===== src/rtl/hazard_stall_unit_if.sv =====
// Bundle of the ID/EX/MEM hazard inputs and the stall/flush/MUL-DIV status
// outputs exchanged between the pipeline and hazard_stall_unit.
interface hazard_stall_unit_if #(
  parameter int CNT_WIDTH = 32
);
  logic [4:0]           ID_rs;
  logic [4:0]           ID_rt;
  logic                 ID_usesRt;
  logic                 ID_isBranch;
  logic                 ID_BranchTaken;
  logic                 ID_readsHiLo;
  logic                 ID_isMulDiv;
  logic [4:0]           EX_WriteReg;
  logic                 EX_RegWrite;
  logic                 EX_MemRead;
  logic                 EX_MulDivStart;
  logic [4:0]           MEM_WriteReg;
  logic                 MEM_MemRead;
  logic                 PCWrite;
  logic                 IFID_Write;
  logic                 IDEX_Bubble;
  logic                 IFID_Flush;
  logic                 MD_Busy;
  logic                 MD_Done;
  logic                 MD_Overlap;
  logic [CNT_WIDTH-1:0] StallCount;

  modport master (
    output ID_rs, ID_rt, ID_usesRt, ID_isBranch, ID_BranchTaken, ID_readsHiLo,
           ID_isMulDiv, EX_WriteReg, EX_RegWrite, EX_MemRead, EX_MulDivStart,
           MEM_WriteReg, MEM_MemRead,
    input  PCWrite, IFID_Write, IDEX_Bubble, IFID_Flush, MD_Busy, MD_Done,
           MD_Overlap, StallCount
  );

  modport slave (
    input  ID_rs, ID_rt, ID_usesRt, ID_isBranch, ID_BranchTaken, ID_readsHiLo,
           ID_isMulDiv, EX_WriteReg, EX_RegWrite, EX_MemRead, EX_MulDivStart,
           MEM_WriteReg, MEM_MemRead,
    output PCWrite, IFID_Write, IDEX_Bubble, IFID_Flush, MD_Busy, MD_Done,
           MD_Overlap, StallCount
  );
endinterface


===== src/rtl/hazard_stall_unit.sv =====
// ID-stage hazard detector: stalls on hazards forwarding cannot cover, tracks the
// iterative MUL/DIV unit so HI/LO readers wait, and counts stalled cycles.
module hazard_stall_unit #(
  parameter int MD_LATENCY = 4,
  parameter int CNT_WIDTH  = 32
) (
  input  logic                Clk,
  input  logic                Reset,
  hazard_stall_unit_if.slave  bus
);

  typedef enum logic [0:0] {
    MD_IDLE = 1'b0,
    MD_BUSY = 1'b1
  } md_state_e;

  localparam logic [3:0] MD_LOAD = 4'(MD_LATENCY - 1);

  function automatic logic src_match(input logic [4:0] r, input logic [4:0] rs,
                                     input logic [4:0] rt, input logic uses_rt);
    return (r != 5'd0) && ((r == rs) || (uses_rt && (r == rt)));
  endfunction

  md_state_e            state_q, state_d;
  logic [3:0]           cnt_q, cnt_d;
  logic                 done_q, done_d;
  logic                 overlap_q, overlap_d;
  logic [CNT_WIDTH-1:0] stall_count_q, stall_count_d;
  logic                 ex_match_s, mem_match_s;
  logic                 load_use_s, branch_ex_s, branch_load_s, hilo_s, stall_s;

  // Hazard detection against the EX and MEM producers
  always_comb begin
    ex_match_s    = src_match(bus.EX_WriteReg, bus.ID_rs, bus.ID_rt, bus.ID_usesRt);
    mem_match_s   = src_match(bus.MEM_WriteReg, bus.ID_rs, bus.ID_rt, bus.ID_usesRt);
    load_use_s    = bus.EX_MemRead && ex_match_s;
    branch_ex_s   = bus.ID_isBranch && bus.EX_RegWrite && ex_match_s;
    branch_load_s = bus.ID_isBranch && bus.MEM_MemRead && mem_match_s;
    hilo_s        = (bus.ID_readsHiLo || bus.ID_isMulDiv) &&
                    ((state_q == MD_BUSY) || bus.EX_MulDivStart);
    stall_s       = load_use_s || branch_ex_s || branch_load_s || hilo_s;
  end

  // Pipeline controls; reset holds the pipe free-running with no squash
  always_comb begin
    if (Reset) begin
      bus.PCWrite     = 1'b1;
      bus.IFID_Write  = 1'b1;
      bus.IDEX_Bubble = 1'b0;
      bus.IFID_Flush  = 1'b0;
    end else begin
      bus.PCWrite     = !stall_s;
      bus.IFID_Write  = !stall_s;
      bus.IDEX_Bubble = stall_s;
      // A stalled branch compared stale operands, so its taken decision is void
      bus.IFID_Flush  = bus.ID_BranchTaken && !stall_s;
    end
  end

  // MUL/DIV busy tracker next state; a start while busy is flagged, never restarts
  always_comb begin
    state_d   = state_q;
    cnt_d     = cnt_q;
    done_d    = 1'b0;
    overlap_d = overlap_q;
    case (state_q)
      MD_IDLE: begin
        if (bus.EX_MulDivStart) begin
          state_d = MD_BUSY;
          cnt_d   = MD_LOAD;
        end else begin
          state_d = MD_IDLE;
        end
      end
      MD_BUSY: begin
        if (bus.EX_MulDivStart) begin
          overlap_d = 1'b1;
        end else begin
          overlap_d = overlap_q;
        end
        if (cnt_q == 4'd0) begin
          state_d = MD_IDLE;
          done_d  = 1'b1;
        end else begin
          cnt_d = cnt_q - 4'd1;
        end
      end
      default: begin
        state_d = MD_IDLE;
        cnt_d   = 4'd0;
      end
    endcase
  end

  // Saturating stall-cycle counter
  always_comb begin
    if (stall_s && (stall_count_q != {CNT_WIDTH{1'b1}})) begin
      stall_count_d = stall_count_q + CNT_WIDTH'(1);
    end else begin
      stall_count_d = stall_count_q;
    end
  end

  // State registers; reset aborts an in-flight MUL/DIV without a done pulse
  always_ff @(posedge Clk or posedge Reset) begin
    if (Reset) begin
      state_q       <= MD_IDLE;
      cnt_q         <= 4'd0;
      done_q        <= 1'b0;
      overlap_q     <= 1'b0;
      stall_count_q <= {CNT_WIDTH{1'b0}};
    end else begin
      state_q       <= state_d;
      cnt_q         <= cnt_d;
      done_q        <= done_d;
      overlap_q     <= overlap_d;
      stall_count_q <= stall_count_d;
    end
  end

  assign bus.MD_Busy    = (state_q == MD_BUSY);
  assign bus.MD_Done    = done_q;
  assign bus.MD_Overlap = overlap_q;
  assign bus.StallCount = stall_count_q;

endmodule


===== src/flat_wrapper.sv =====
// flat-port wrapper written by rule: the top's interface ports become plain ports
module hazard_stall_unit_flat 
#(
  parameter int MD_LATENCY = 4,
  parameter int CNT_WIDTH  = 32
)
  (Clk, Reset, bus_ID_rs, bus_ID_rt, bus_ID_usesRt, bus_ID_isBranch, bus_ID_BranchTaken, bus_ID_readsHiLo, bus_ID_isMulDiv, bus_EX_WriteReg, bus_EX_RegWrite, bus_EX_MemRead, bus_EX_MulDivStart, bus_MEM_WriteReg, bus_MEM_MemRead, bus_PCWrite, bus_IFID_Write, bus_IDEX_Bubble, bus_IFID_Flush, bus_MD_Busy, bus_MD_Done, bus_MD_Overlap, bus_StallCount);
  hazard_stall_unit_if #(.CNT_WIDTH(CNT_WIDTH)) bus_i ();
  input  logic Clk;
  input  logic Reset;
  input wire logic [$bits(bus_i.ID_rs)-1:0] bus_ID_rs;
  input wire logic [$bits(bus_i.ID_rt)-1:0] bus_ID_rt;
  input wire logic [$bits(bus_i.ID_usesRt)-1:0] bus_ID_usesRt;
  input wire logic [$bits(bus_i.ID_isBranch)-1:0] bus_ID_isBranch;
  input wire logic [$bits(bus_i.ID_BranchTaken)-1:0] bus_ID_BranchTaken;
  input wire logic [$bits(bus_i.ID_readsHiLo)-1:0] bus_ID_readsHiLo;
  input wire logic [$bits(bus_i.ID_isMulDiv)-1:0] bus_ID_isMulDiv;
  input wire logic [$bits(bus_i.EX_WriteReg)-1:0] bus_EX_WriteReg;
  input wire logic [$bits(bus_i.EX_RegWrite)-1:0] bus_EX_RegWrite;
  input wire logic [$bits(bus_i.EX_MemRead)-1:0] bus_EX_MemRead;
  input wire logic [$bits(bus_i.EX_MulDivStart)-1:0] bus_EX_MulDivStart;
  input wire logic [$bits(bus_i.MEM_WriteReg)-1:0] bus_MEM_WriteReg;
  input wire logic [$bits(bus_i.MEM_MemRead)-1:0] bus_MEM_MemRead;
  output wire logic [$bits(bus_i.PCWrite)-1:0] bus_PCWrite;
  output wire logic [$bits(bus_i.IFID_Write)-1:0] bus_IFID_Write;
  output wire logic [$bits(bus_i.IDEX_Bubble)-1:0] bus_IDEX_Bubble;
  output wire logic [$bits(bus_i.IFID_Flush)-1:0] bus_IFID_Flush;
  output wire logic [$bits(bus_i.MD_Busy)-1:0] bus_MD_Busy;
  output wire logic [$bits(bus_i.MD_Done)-1:0] bus_MD_Done;
  output wire logic [$bits(bus_i.MD_Overlap)-1:0] bus_MD_Overlap;
  output wire logic [$bits(bus_i.StallCount)-1:0] bus_StallCount;
  assign bus_i.ID_rs = bus_ID_rs;
  assign bus_i.ID_rt = bus_ID_rt;
  assign bus_i.ID_usesRt = bus_ID_usesRt;
  assign bus_i.ID_isBranch = bus_ID_isBranch;
  assign bus_i.ID_BranchTaken = bus_ID_BranchTaken;
  assign bus_i.ID_readsHiLo = bus_ID_readsHiLo;
  assign bus_i.ID_isMulDiv = bus_ID_isMulDiv;
  assign bus_i.EX_WriteReg = bus_EX_WriteReg;
  assign bus_i.EX_RegWrite = bus_EX_RegWrite;
  assign bus_i.EX_MemRead = bus_EX_MemRead;
  assign bus_i.EX_MulDivStart = bus_EX_MulDivStart;
  assign bus_i.MEM_WriteReg = bus_MEM_WriteReg;
  assign bus_i.MEM_MemRead = bus_MEM_MemRead;
  assign bus_PCWrite = bus_i.PCWrite;
  assign bus_IFID_Write = bus_i.IFID_Write;
  assign bus_IDEX_Bubble = bus_i.IDEX_Bubble;
  assign bus_IFID_Flush = bus_i.IFID_Flush;
  assign bus_MD_Busy = bus_i.MD_Busy;
  assign bus_MD_Done = bus_i.MD_Done;
  assign bus_MD_Overlap = bus_i.MD_Overlap;
  assign bus_StallCount = bus_i.StallCount;
  hazard_stall_unit #(.MD_LATENCY(MD_LATENCY), .CNT_WIDTH(CNT_WIDTH)) u_core (.Clk(Clk), .Reset(Reset), .bus(bus_i));
endmodule

===== config.mk =====
export PLATFORM = asap7
export DESIGN_NAME = hazard_stall_unit_flat
export DESIGN_NICKNAME = d
export VERILOG_FILES = /design/src/rtl/hazard_stall_unit_if.sv /design/src/rtl/hazard_stall_unit.sv /design/src/flat_wrapper.sv
export SDC_FILE = /design/constraint.sdc
export NUM_CORES = 1
export LEC_CHECK = 0
export ABC_AREA = 1
export BUFFER_PORTS_ARGS = -buffer_cell BUFx4_ASAP7_75t_R
export CORE_UTILIZATION = 40
export CORNER = WC
export CTS_BUF_LIST = BUFx8_ASAP7_75t_R
export DETAILED_ROUTE_END_ITERATION = 8
export GPL_TIMING_DRIVEN = 0
export PLACE_DENSITY = 0.67
export SETUP_SLACK_MARGIN = 20.0
export SYNTH_ARGS = -nofsm -noshare
export SYNTH_HDL_FRONTEND = slang
export SYNTH_SLANG_ARGS = --single-unit

===== constraint.sdc =====
# times in ps, capacitances in fF
create_clock -name Clk -period 820 [get_ports Clk]
set_input_delay 82 -clock Clk [delete_from_list [all_inputs] [get_ports Clk]]
set_output_delay 82 -clock Clk [all_outputs]
set_load 1 [all_outputs]

==> results.json, run 1 <==
{
  "root_buffer": "BUFx8",
  "hold_viol": 0,
  "synth_seq_cells": 39,
  "power_frac_clock": 0.119,
  "fmax_ghz": 1.60,
  "placed_cells": 554,
  "r2r.worst_path.cells": 10,
  "cp.required_ps": 738,
  "max-vdd-ir-drop_mv": 2.41,
  "io_pins": 70,
  "vias": 3247,
  "path_max_fanout": 10,
  "synth-compound-area-share": 0.130,
  "hold_buffers": 0,
  "rrSetupSlack_ps": 314,
  "timing.rr.start": "u_core.bus.StallCount[0]",
  "syn-cell-area_um2": 47.8,
  "setup_viol": 0,
  "fin_crit_sh": 0.764,
  "firstDrtPassIters": 3,
  "grt-ovfl-total": 0,
  "areaGrowthSynthToFinish_pct": 26.3,
  "yosysWarnings": 1,
  "r2r_end": "u_core.bus.StallCount[24]",
  "synth_comb_area_leader": "simple AND/OR/NAND/NOR gates",
  "synth_fa_ha_area_frac": 0,
  "cts_resized": 0,
  "rsz0062_at_grt": "false",
  "worst_pin_slew_ps": 105,
  "gp_congestion": 0.550,
  "switching_share": 0.420,
  "die_area_um2": 167,
  "slew_headroom": 0.673,
  "drv_cap": 0,
  "pwr-share-seq": 0.282,
  "initial_core_util": 0.407,
  "drive_above_1_share": 0.342,
  "route.detailed.drc": 0,
  "grt_pass1_vias": 3277,
  "fp-row-count": 40,
  "cts_tree": "done",
  "die-width_um": 12.9,
  "leakagePower_nw": 643,
  "io_buffers": 69,
  "synth_cells": 365,
  "ant_nets": 0,
  "clkSlewWorstSetupHoldPaths_ps": 24,
  "maxSlewViolCount": 0,
  "via_per_inst": 5.78,
  "diodes": 0,
  "grt_max_degree": 20,
  "synth_xor_area_frac": 0.134,
  "fin_setup_tns_ps": 0,
  "clk-insertion-delay-late_ps": 69,
  "cts_made_buffers": 5,
  "cts_setup_buffers": 0,
  "path_class": "flop to output port",
  "core_area_um2": 117,
  "synth_simple_gate_area_share": 0.350,
  "grt_first_pass_wirelength_um": 1550,
  "p_per_area_nw_per_um2": 4660,
  "synth_cell_types": 30,
  "dr.first_iter.drc_count": 59,
  "min_path_type": "primary input to asynchronous set/reset pin",
  "status": "finished clean",
  "die_y_um": 12.9,
  "cts_sinks": 39,
  "switchingPower_w": 0.000118,
  "dp_hpwl_um": 769,
  "cp.arrival_ps": 544,
  "intPower_w": 0.000162,
  "pwr-share-comb": 0.598,
  "fin_nets": 512,
  "startpoint_type": "flop",
  "avgRoutedWirePerCell_um": 1.67,
  "timing.final.crit_period_ps": 626,
  "fin_cells": 562,
  "fin_worst_skew_ps": 3.92,
  "synth_seq_area_share": 0.310,
  "grt.total_usage": 0.0718,
  "end_kind": "output port",
  "cts.path.max_buffers": 2,
  "htreeDepth": 2,
  "wl_um": 937,
  "syn_avg_cell_area_um2": 0.131
}
[per-stage QoR]
step | instance area [um^2] | total power (W) | hold WS (ps) | worst slack [ps] | utilization
2_1_floorplan | 49.4 | 0.000210 | 80.5 | 344 | -
3_3_place_gp | 58.8 | 0.000247 | 83.4 | 207 | 0.502
3_5_place_dp | 59.3 | 0.000250 | 84.7 | 274 | 0.506
4_1_cts | 60.3 | 0.000284 | 39.3 | 192 | 0.515
5_1_grt | 60.3 | 0.000294 | 38.7 | 173 | 0.515
6_report | 60.3 | 0.000281 | 40.0 | 194 | 0.515
[flip-flops by register name, indices dropped and copies added, names as in the netlist]
signal / cells
u_core.bus.MD_Overlap: 1
u_core.bus.MD_Busy: 1
u_core.cnt_q: 4
u_core.bus.StallCount: 32
u_core.bus.MD_Done: 1
[synth_stat cells, drive strengths merged]
master	instances	area (um^2)
AND2	10	0.875
AND3	7	0.612
AND4	1	0.102
AO21	8	0.700
AOI21	34	3.97
BUF	12	1.30
DFFASRHQN	39	14.8
INV	51	2.30
NAND2	30	2.74
NAND3	13	2.22
NOR2	91	8.19
NOR3	8	1.41
OA21	8	0.816
OA211	1	0.117
OAI21	4	0.467
OAI22	1	0.146
OR2	2	0.175
OR3	2	0.175
OR4	2	0.204
TIEHI	1	0.0437
XNOR2	18	2.89
XOR2	22	3.53
[layout by cell type (no fill, tap or decap), types with 2 or more instances in the layout]
cell type	synthesis	final
BUFx4	0	69
AND2x2	10	10
DFFASRHQNx1	39	39
XNOR2x2	18	18
INVx3	0	2
OR2x2	2	2
OAI21x1	4	4
NOR3x1	7	7
BUFx2	5	5
XOR2x2	22	22
NAND2x1	28	28
NAND3x1	12	12
OA21x2	8	8
BUFx8	0	5
AND3x1	7	7
INVx1	46	46
NOR2x2	4	4
TIEHIx1	1	39
OR3x1	2	2
NAND2x2	2	2
INVx2	5	6
AOI21x1	34	34
AO21x1	8	8
OR4x1	2	2
BUFx6f	5	5
NOR2x1	87	87
[layout make-up]
class / count / area (um^2)
inverter: 51 / 2.32
clock buffer: 5 / 0.875
timing repair buffer: 71 / 7.51
fill: 639 / 56.9
multi-input combinational: 262 / 29.3
buffer: 12 / 1.30
sequential: 39 / 14.8
tap: 80 / 2.33
clock inverter: 3 / 0.190
tie: 39 / 1.71
[power groups by stage]
stage | Sequential, W | Combinational (W) | Clock [W]
3_5_place_dp | 0.0000803 | 0.000170 | 0
3_3_place_gp | 0.0000804 | 0.000167 | 0
5_1_grt | 0.0000808 | 0.000178 | 0.0000357
4_1_cts | 0.0000795 | 0.000170 | 0.0000342
6_report | 0.0000794 | 0.000168 | 0.0000336
2_1_floorplan | 0.0000785 | 0.000131 | 0
[kinds of logic (layout without fill, tap and decap cells)]
group | count (synthesis) | after routing
xor+xnor | 40 | 40
compound gates | 56 | 56
flops | 39 | 39
other cells | 1 | 39
buf+inv | 63 | 142
simple gates | 166 | 166
[worst max-delay path: stages, from the launching register on]
cell	delay (ps)
DFFASRHQNx1	121
INVx2	39
NOR2x1	22
INVx1	14
OA21x2	41
INVx1	19
NAND3x1	58
BUFx2	86
NOR2x1	29
BUFx4	44
[per-layer routing]
| metal | vias up | wire length, um | track usage |
|---|---|---|---|
| M7 | - | 0 | 0 |
| M6 | 0 | 0 | 0 |
| M5 | 0 | 25 | 0.0181 |
| M4 | 30 | 83 | 0.0325 |
| M3 | 141 | 465 | 0.146 |
| M2 | 1761 | 363 | 0.155 |
| M1 | 1315 | - | - |
[worst max path at each step]
stage	start	endpoint	slack [ps]	depth (start not counted)
2_1_floorplan	u_core.bus.StallCount[0]	u_core.bus.StallCount[0]	344	9
3_3_place_gp	Reset	bus_PCWrite	207	5
3_5_place_dp	u_core.bus.MD_Busy	bus_IFID_Flush	274	9
4_1_cts	u_core.bus.MD_Busy	bus_IFID_Flush	192	9
5_1_grt	u_core.bus.MD_Busy	bus_IFID_Flush	173	9
6_report	u_core.bus.MD_Busy	bus_IFID_Flush	194	9
Note: power is estimated with default switching activity, not from simulation.
==> run 2: changes to the inputs <==
Settings changed: ABC_AREA 1 to 0, PLACE_DENSITY 0.67 to 0.69.
Clock period 820 ps to 610 ps, I/O delays scaled along.
==> results.json, run 2 <==
{
  "cts_made_buffers": 5,
  "crit_chain": "OR5x2 -> OR4x2 -> OR2x4 -> NOR2x2 -> BUFx2 -> OR3x1 -> XNOR2x2",
  "synth_seq_area_share": 0.420,
  "yosysTopAreaCell": "DFFASRHQNx1",
  "grt.total_usage": 0.0688,
  "synth_cells": 238,
  "fin_setup_tns_ps": 0,
  "grt_pass1_vias": 2463,
  "nFillCells": 471,
  "cp_slowest_stage_delay_ps": 122,
  "cts_tree": "done",
  "hold_buffers": 0,
  "p_per_area_nw_per_um2": 5610,
  "leakagePower_nw": 487,
  "final_area_um2": 47.8,
  "synth_area_leaders": "DFFASRHQNx1 42%, XNOR2x2 19%, INVx1 5.3%, OR3x1 5.0%, OR4x1 4.9%",
  "syn_avg_cell_area_um2": 0.148,
  "yosysWarnings": 1,
  "drive_above_1_share": 0.444,
  "place_area_um2": 46.4,
  "pwr-share-comb": 0.444,
  "cts_resized": 0,
  "avgRoutedWirePerCell_um": 1.65,
  "cts_sinks": 39,
  "intPower_w": 0.000183,
  "yosys.area.top_type_share": 0.420,
  "syn-cell-area_um2": 35.2,
  "areaGrowthSynthToFinish_pct": 35.7,
  "dr.first_iter.drc_count": 54,
  "initial_core_util": 0.410,
  "clk-insertion-delay-late_ps": 67,
  "synth_cell_types": 31,
  "gp_congestion": 0.524,
  "die_y_um": 11.4,
  "maxSlewViolCount": 0,
  "min_path_type": "primary input to asynchronous set/reset pin",
  "setup_viol": 0,
  "timing.rr.start": "u_core.bus.StallCount[0]",
  "synth_common_cells": "43 x INVx1, 41 x XNOR2x2, 39 x DFFASRHQNx1",
  "grt_max_degree": 22,
  "path_class": "flop to flop",
  "fp-row-count": 34,
  "grt-ovfl-total": 0,
  "vias": 2605,
  "switchingPower_w": 0.0000844,
  "max-vdd-ir-drop_mv": 1.45,
  "grt_first_pass_wirelength_um": 1130,
  "end_kind": "flop",
  "fin_nets": 388,
  "final_common_cell": "BUFx4",
  "dp_hpwl_um": 570,
  "fmax_ghz": 1.74,
  "route.detailed.drc": 0,
  "fin_worst_skew_ps": 3.88,
  "rsz0062_at_grt": "false",
  "status": "finished clean",
  "wl_um": 704,
  "r2r_end": "u_core.bus.StallCount[23]",
  "core_area_um2": 85.8,
  "startpoint_type": "flop",
  "diodes": 0,
  "switching_share": 0.315,
  "cp.arrival_ps": 613,
  "hold_viol": 0,
  "finalPower_w": 0.000268,
  "io_buffers": 69,
  "via_per_inst": 6.12,
  "synth-main-ff-cell": "DFFASRHQNx1",
  "power_frac_clock": 0.176,
  "async_reset_ff_frac": 1.00,
  "root_buffer": "BUFx8",
  "die_area_um2": 130,
  "slew_headroom": 0.516,
  "pwr-share-seq": 0.380,
  "rrSetupSlack_ps": 35,
  "cp.required_ps": 648,
  "timing.final.crit_period_ps": 575,
  "path_max_fanout": 10,
  "clkSlewWorstSetupHoldPaths_ps": 23,
  "worst_pin_slew_ps": 155,
  "largest_reg_flops": 32,
  "die-width_um": 11.4,
  "drv_cap": 0,
  "r2r.worst_path.cells": 7,
  "layout_common_cells": "69 x BUFx4, 42 x INVx1, 41 x XNOR2x2",
  "slowest_stage": "DFFASRHQNx1",
  "firstDrtPassIters": 3,
  "synth_most_common_cell": "INVx1",
  "ant_nets": 0,
  "synth_seq_cells": 39,
  "htreeDepth": 2,
  "io_pins": 70,
  "fin_crit_sh": 0.943,
  "cts.path.max_buffers": 2
}
## run 2: cell families after synthesis
| logic type | Yosys count | synth area share |
|---|---|---|
| and+or+nand+nor | 77 | 0.219 |
| buffers and inverters | 52 | 0.0733 |
| xor gates and xnor gates | 44 | 0.201 |
| DFF | 39 | 0.420 |
| AOI/OAI and AO/OA | 25 | 0.0853 |
| other | 1 | 0.00124 |
## run 2: how the worst max path moves through the flow
| stage | start | end | slack, ps | cells after the start |
|---|---|---|---|---|
| after floorplan | u_core.bus.StallCount[0] | u_core.bus.StallCount[21] | 69 | 6 |
| after global placement | u_core.bus.StallCount[0] | u_core.bus.StallCount[23] | 38 | 7 |
| after detailed placement | u_core.bus.StallCount[0] | u_core.bus.StallCount[23] | 36 | 7 |
| after CTS | u_core.bus.StallCount[0] | u_core.bus.StallCount[23] | 32 | 7 |
| after global routing | u_core.bus.StallCount[0] | u_core.bus.StallCount[23] | 21 | 7 |
| final | u_core.bus.StallCount[0] | u_core.bus.StallCount[23] | 35 | 7 |
## run 2: what timing repair did
item	in CTS	in global routing
endpoints found under the hold margin	0	0
setup buffers	0	3
endpoints found under the setup margin	0	3
## run 2: critical path, delay by kind of cell, from the launching register on
family                    cells  cell delay, ps
DFF                           1             122
xor gates and xnor gates      1              38
buffers and inverters         1              61
and+or+nand+nor               5             321
## run 2: power groups by stage
stage	clock [W]	sequential (W)	combinational (W)
2_1_floorplan	0	0.000100	0.0000760
3_3_place_gp	0	0.000103	0.000115
3_5_place_dp	0	0.000103	0.000117
4_1_cts	0.0000479	0.000102	0.000118
5_1_grt	0.0000495	0.000103	0.000126
6_report	0.0000472	0.000102	0.000119
## run 2: area by class of cell
type | count | area (um^2) | area share
tie | 39 | 1.71 | 0.0357
clock inverter | 2 | 0.131 | 0.00275
clock buffer | 6 | 1.05 | 0.0220
inverter | 43 | 1.90 | 0.0397
multi-input combinational | 146 | 17.8 | 0.372
timing repair buffer | 74 | 7.73 | 0.162
sequential | 39 | 14.8 | 0.310
tap | 68 | 1.98 | 0.0415
buffer | 9 | 0.700 | 0.0147
## run 2: per-layer routing
metal	GRT usage	vias to the layer above	routed length (um)
M1	-	995	-
M6	0	0	0
M4	0.0370	30	82
M5	0.0228	0	30
M7	0	-	0
M3	0.132	143	336
M2	0.147	1437	255
## run 2: per-stage QoR
step	cells	worst slack, ps	hold WS (ps)	util
floorplan	276	68.9	70.9	-
global placement	413	38.0	85.6	0.535
detailed placement	415	35.7	85.1	0.541
CTS	423	31.7	16.1	0.554
global route	426	21.2	15.6	0.557
finish	426	34.8	16.0	0.557
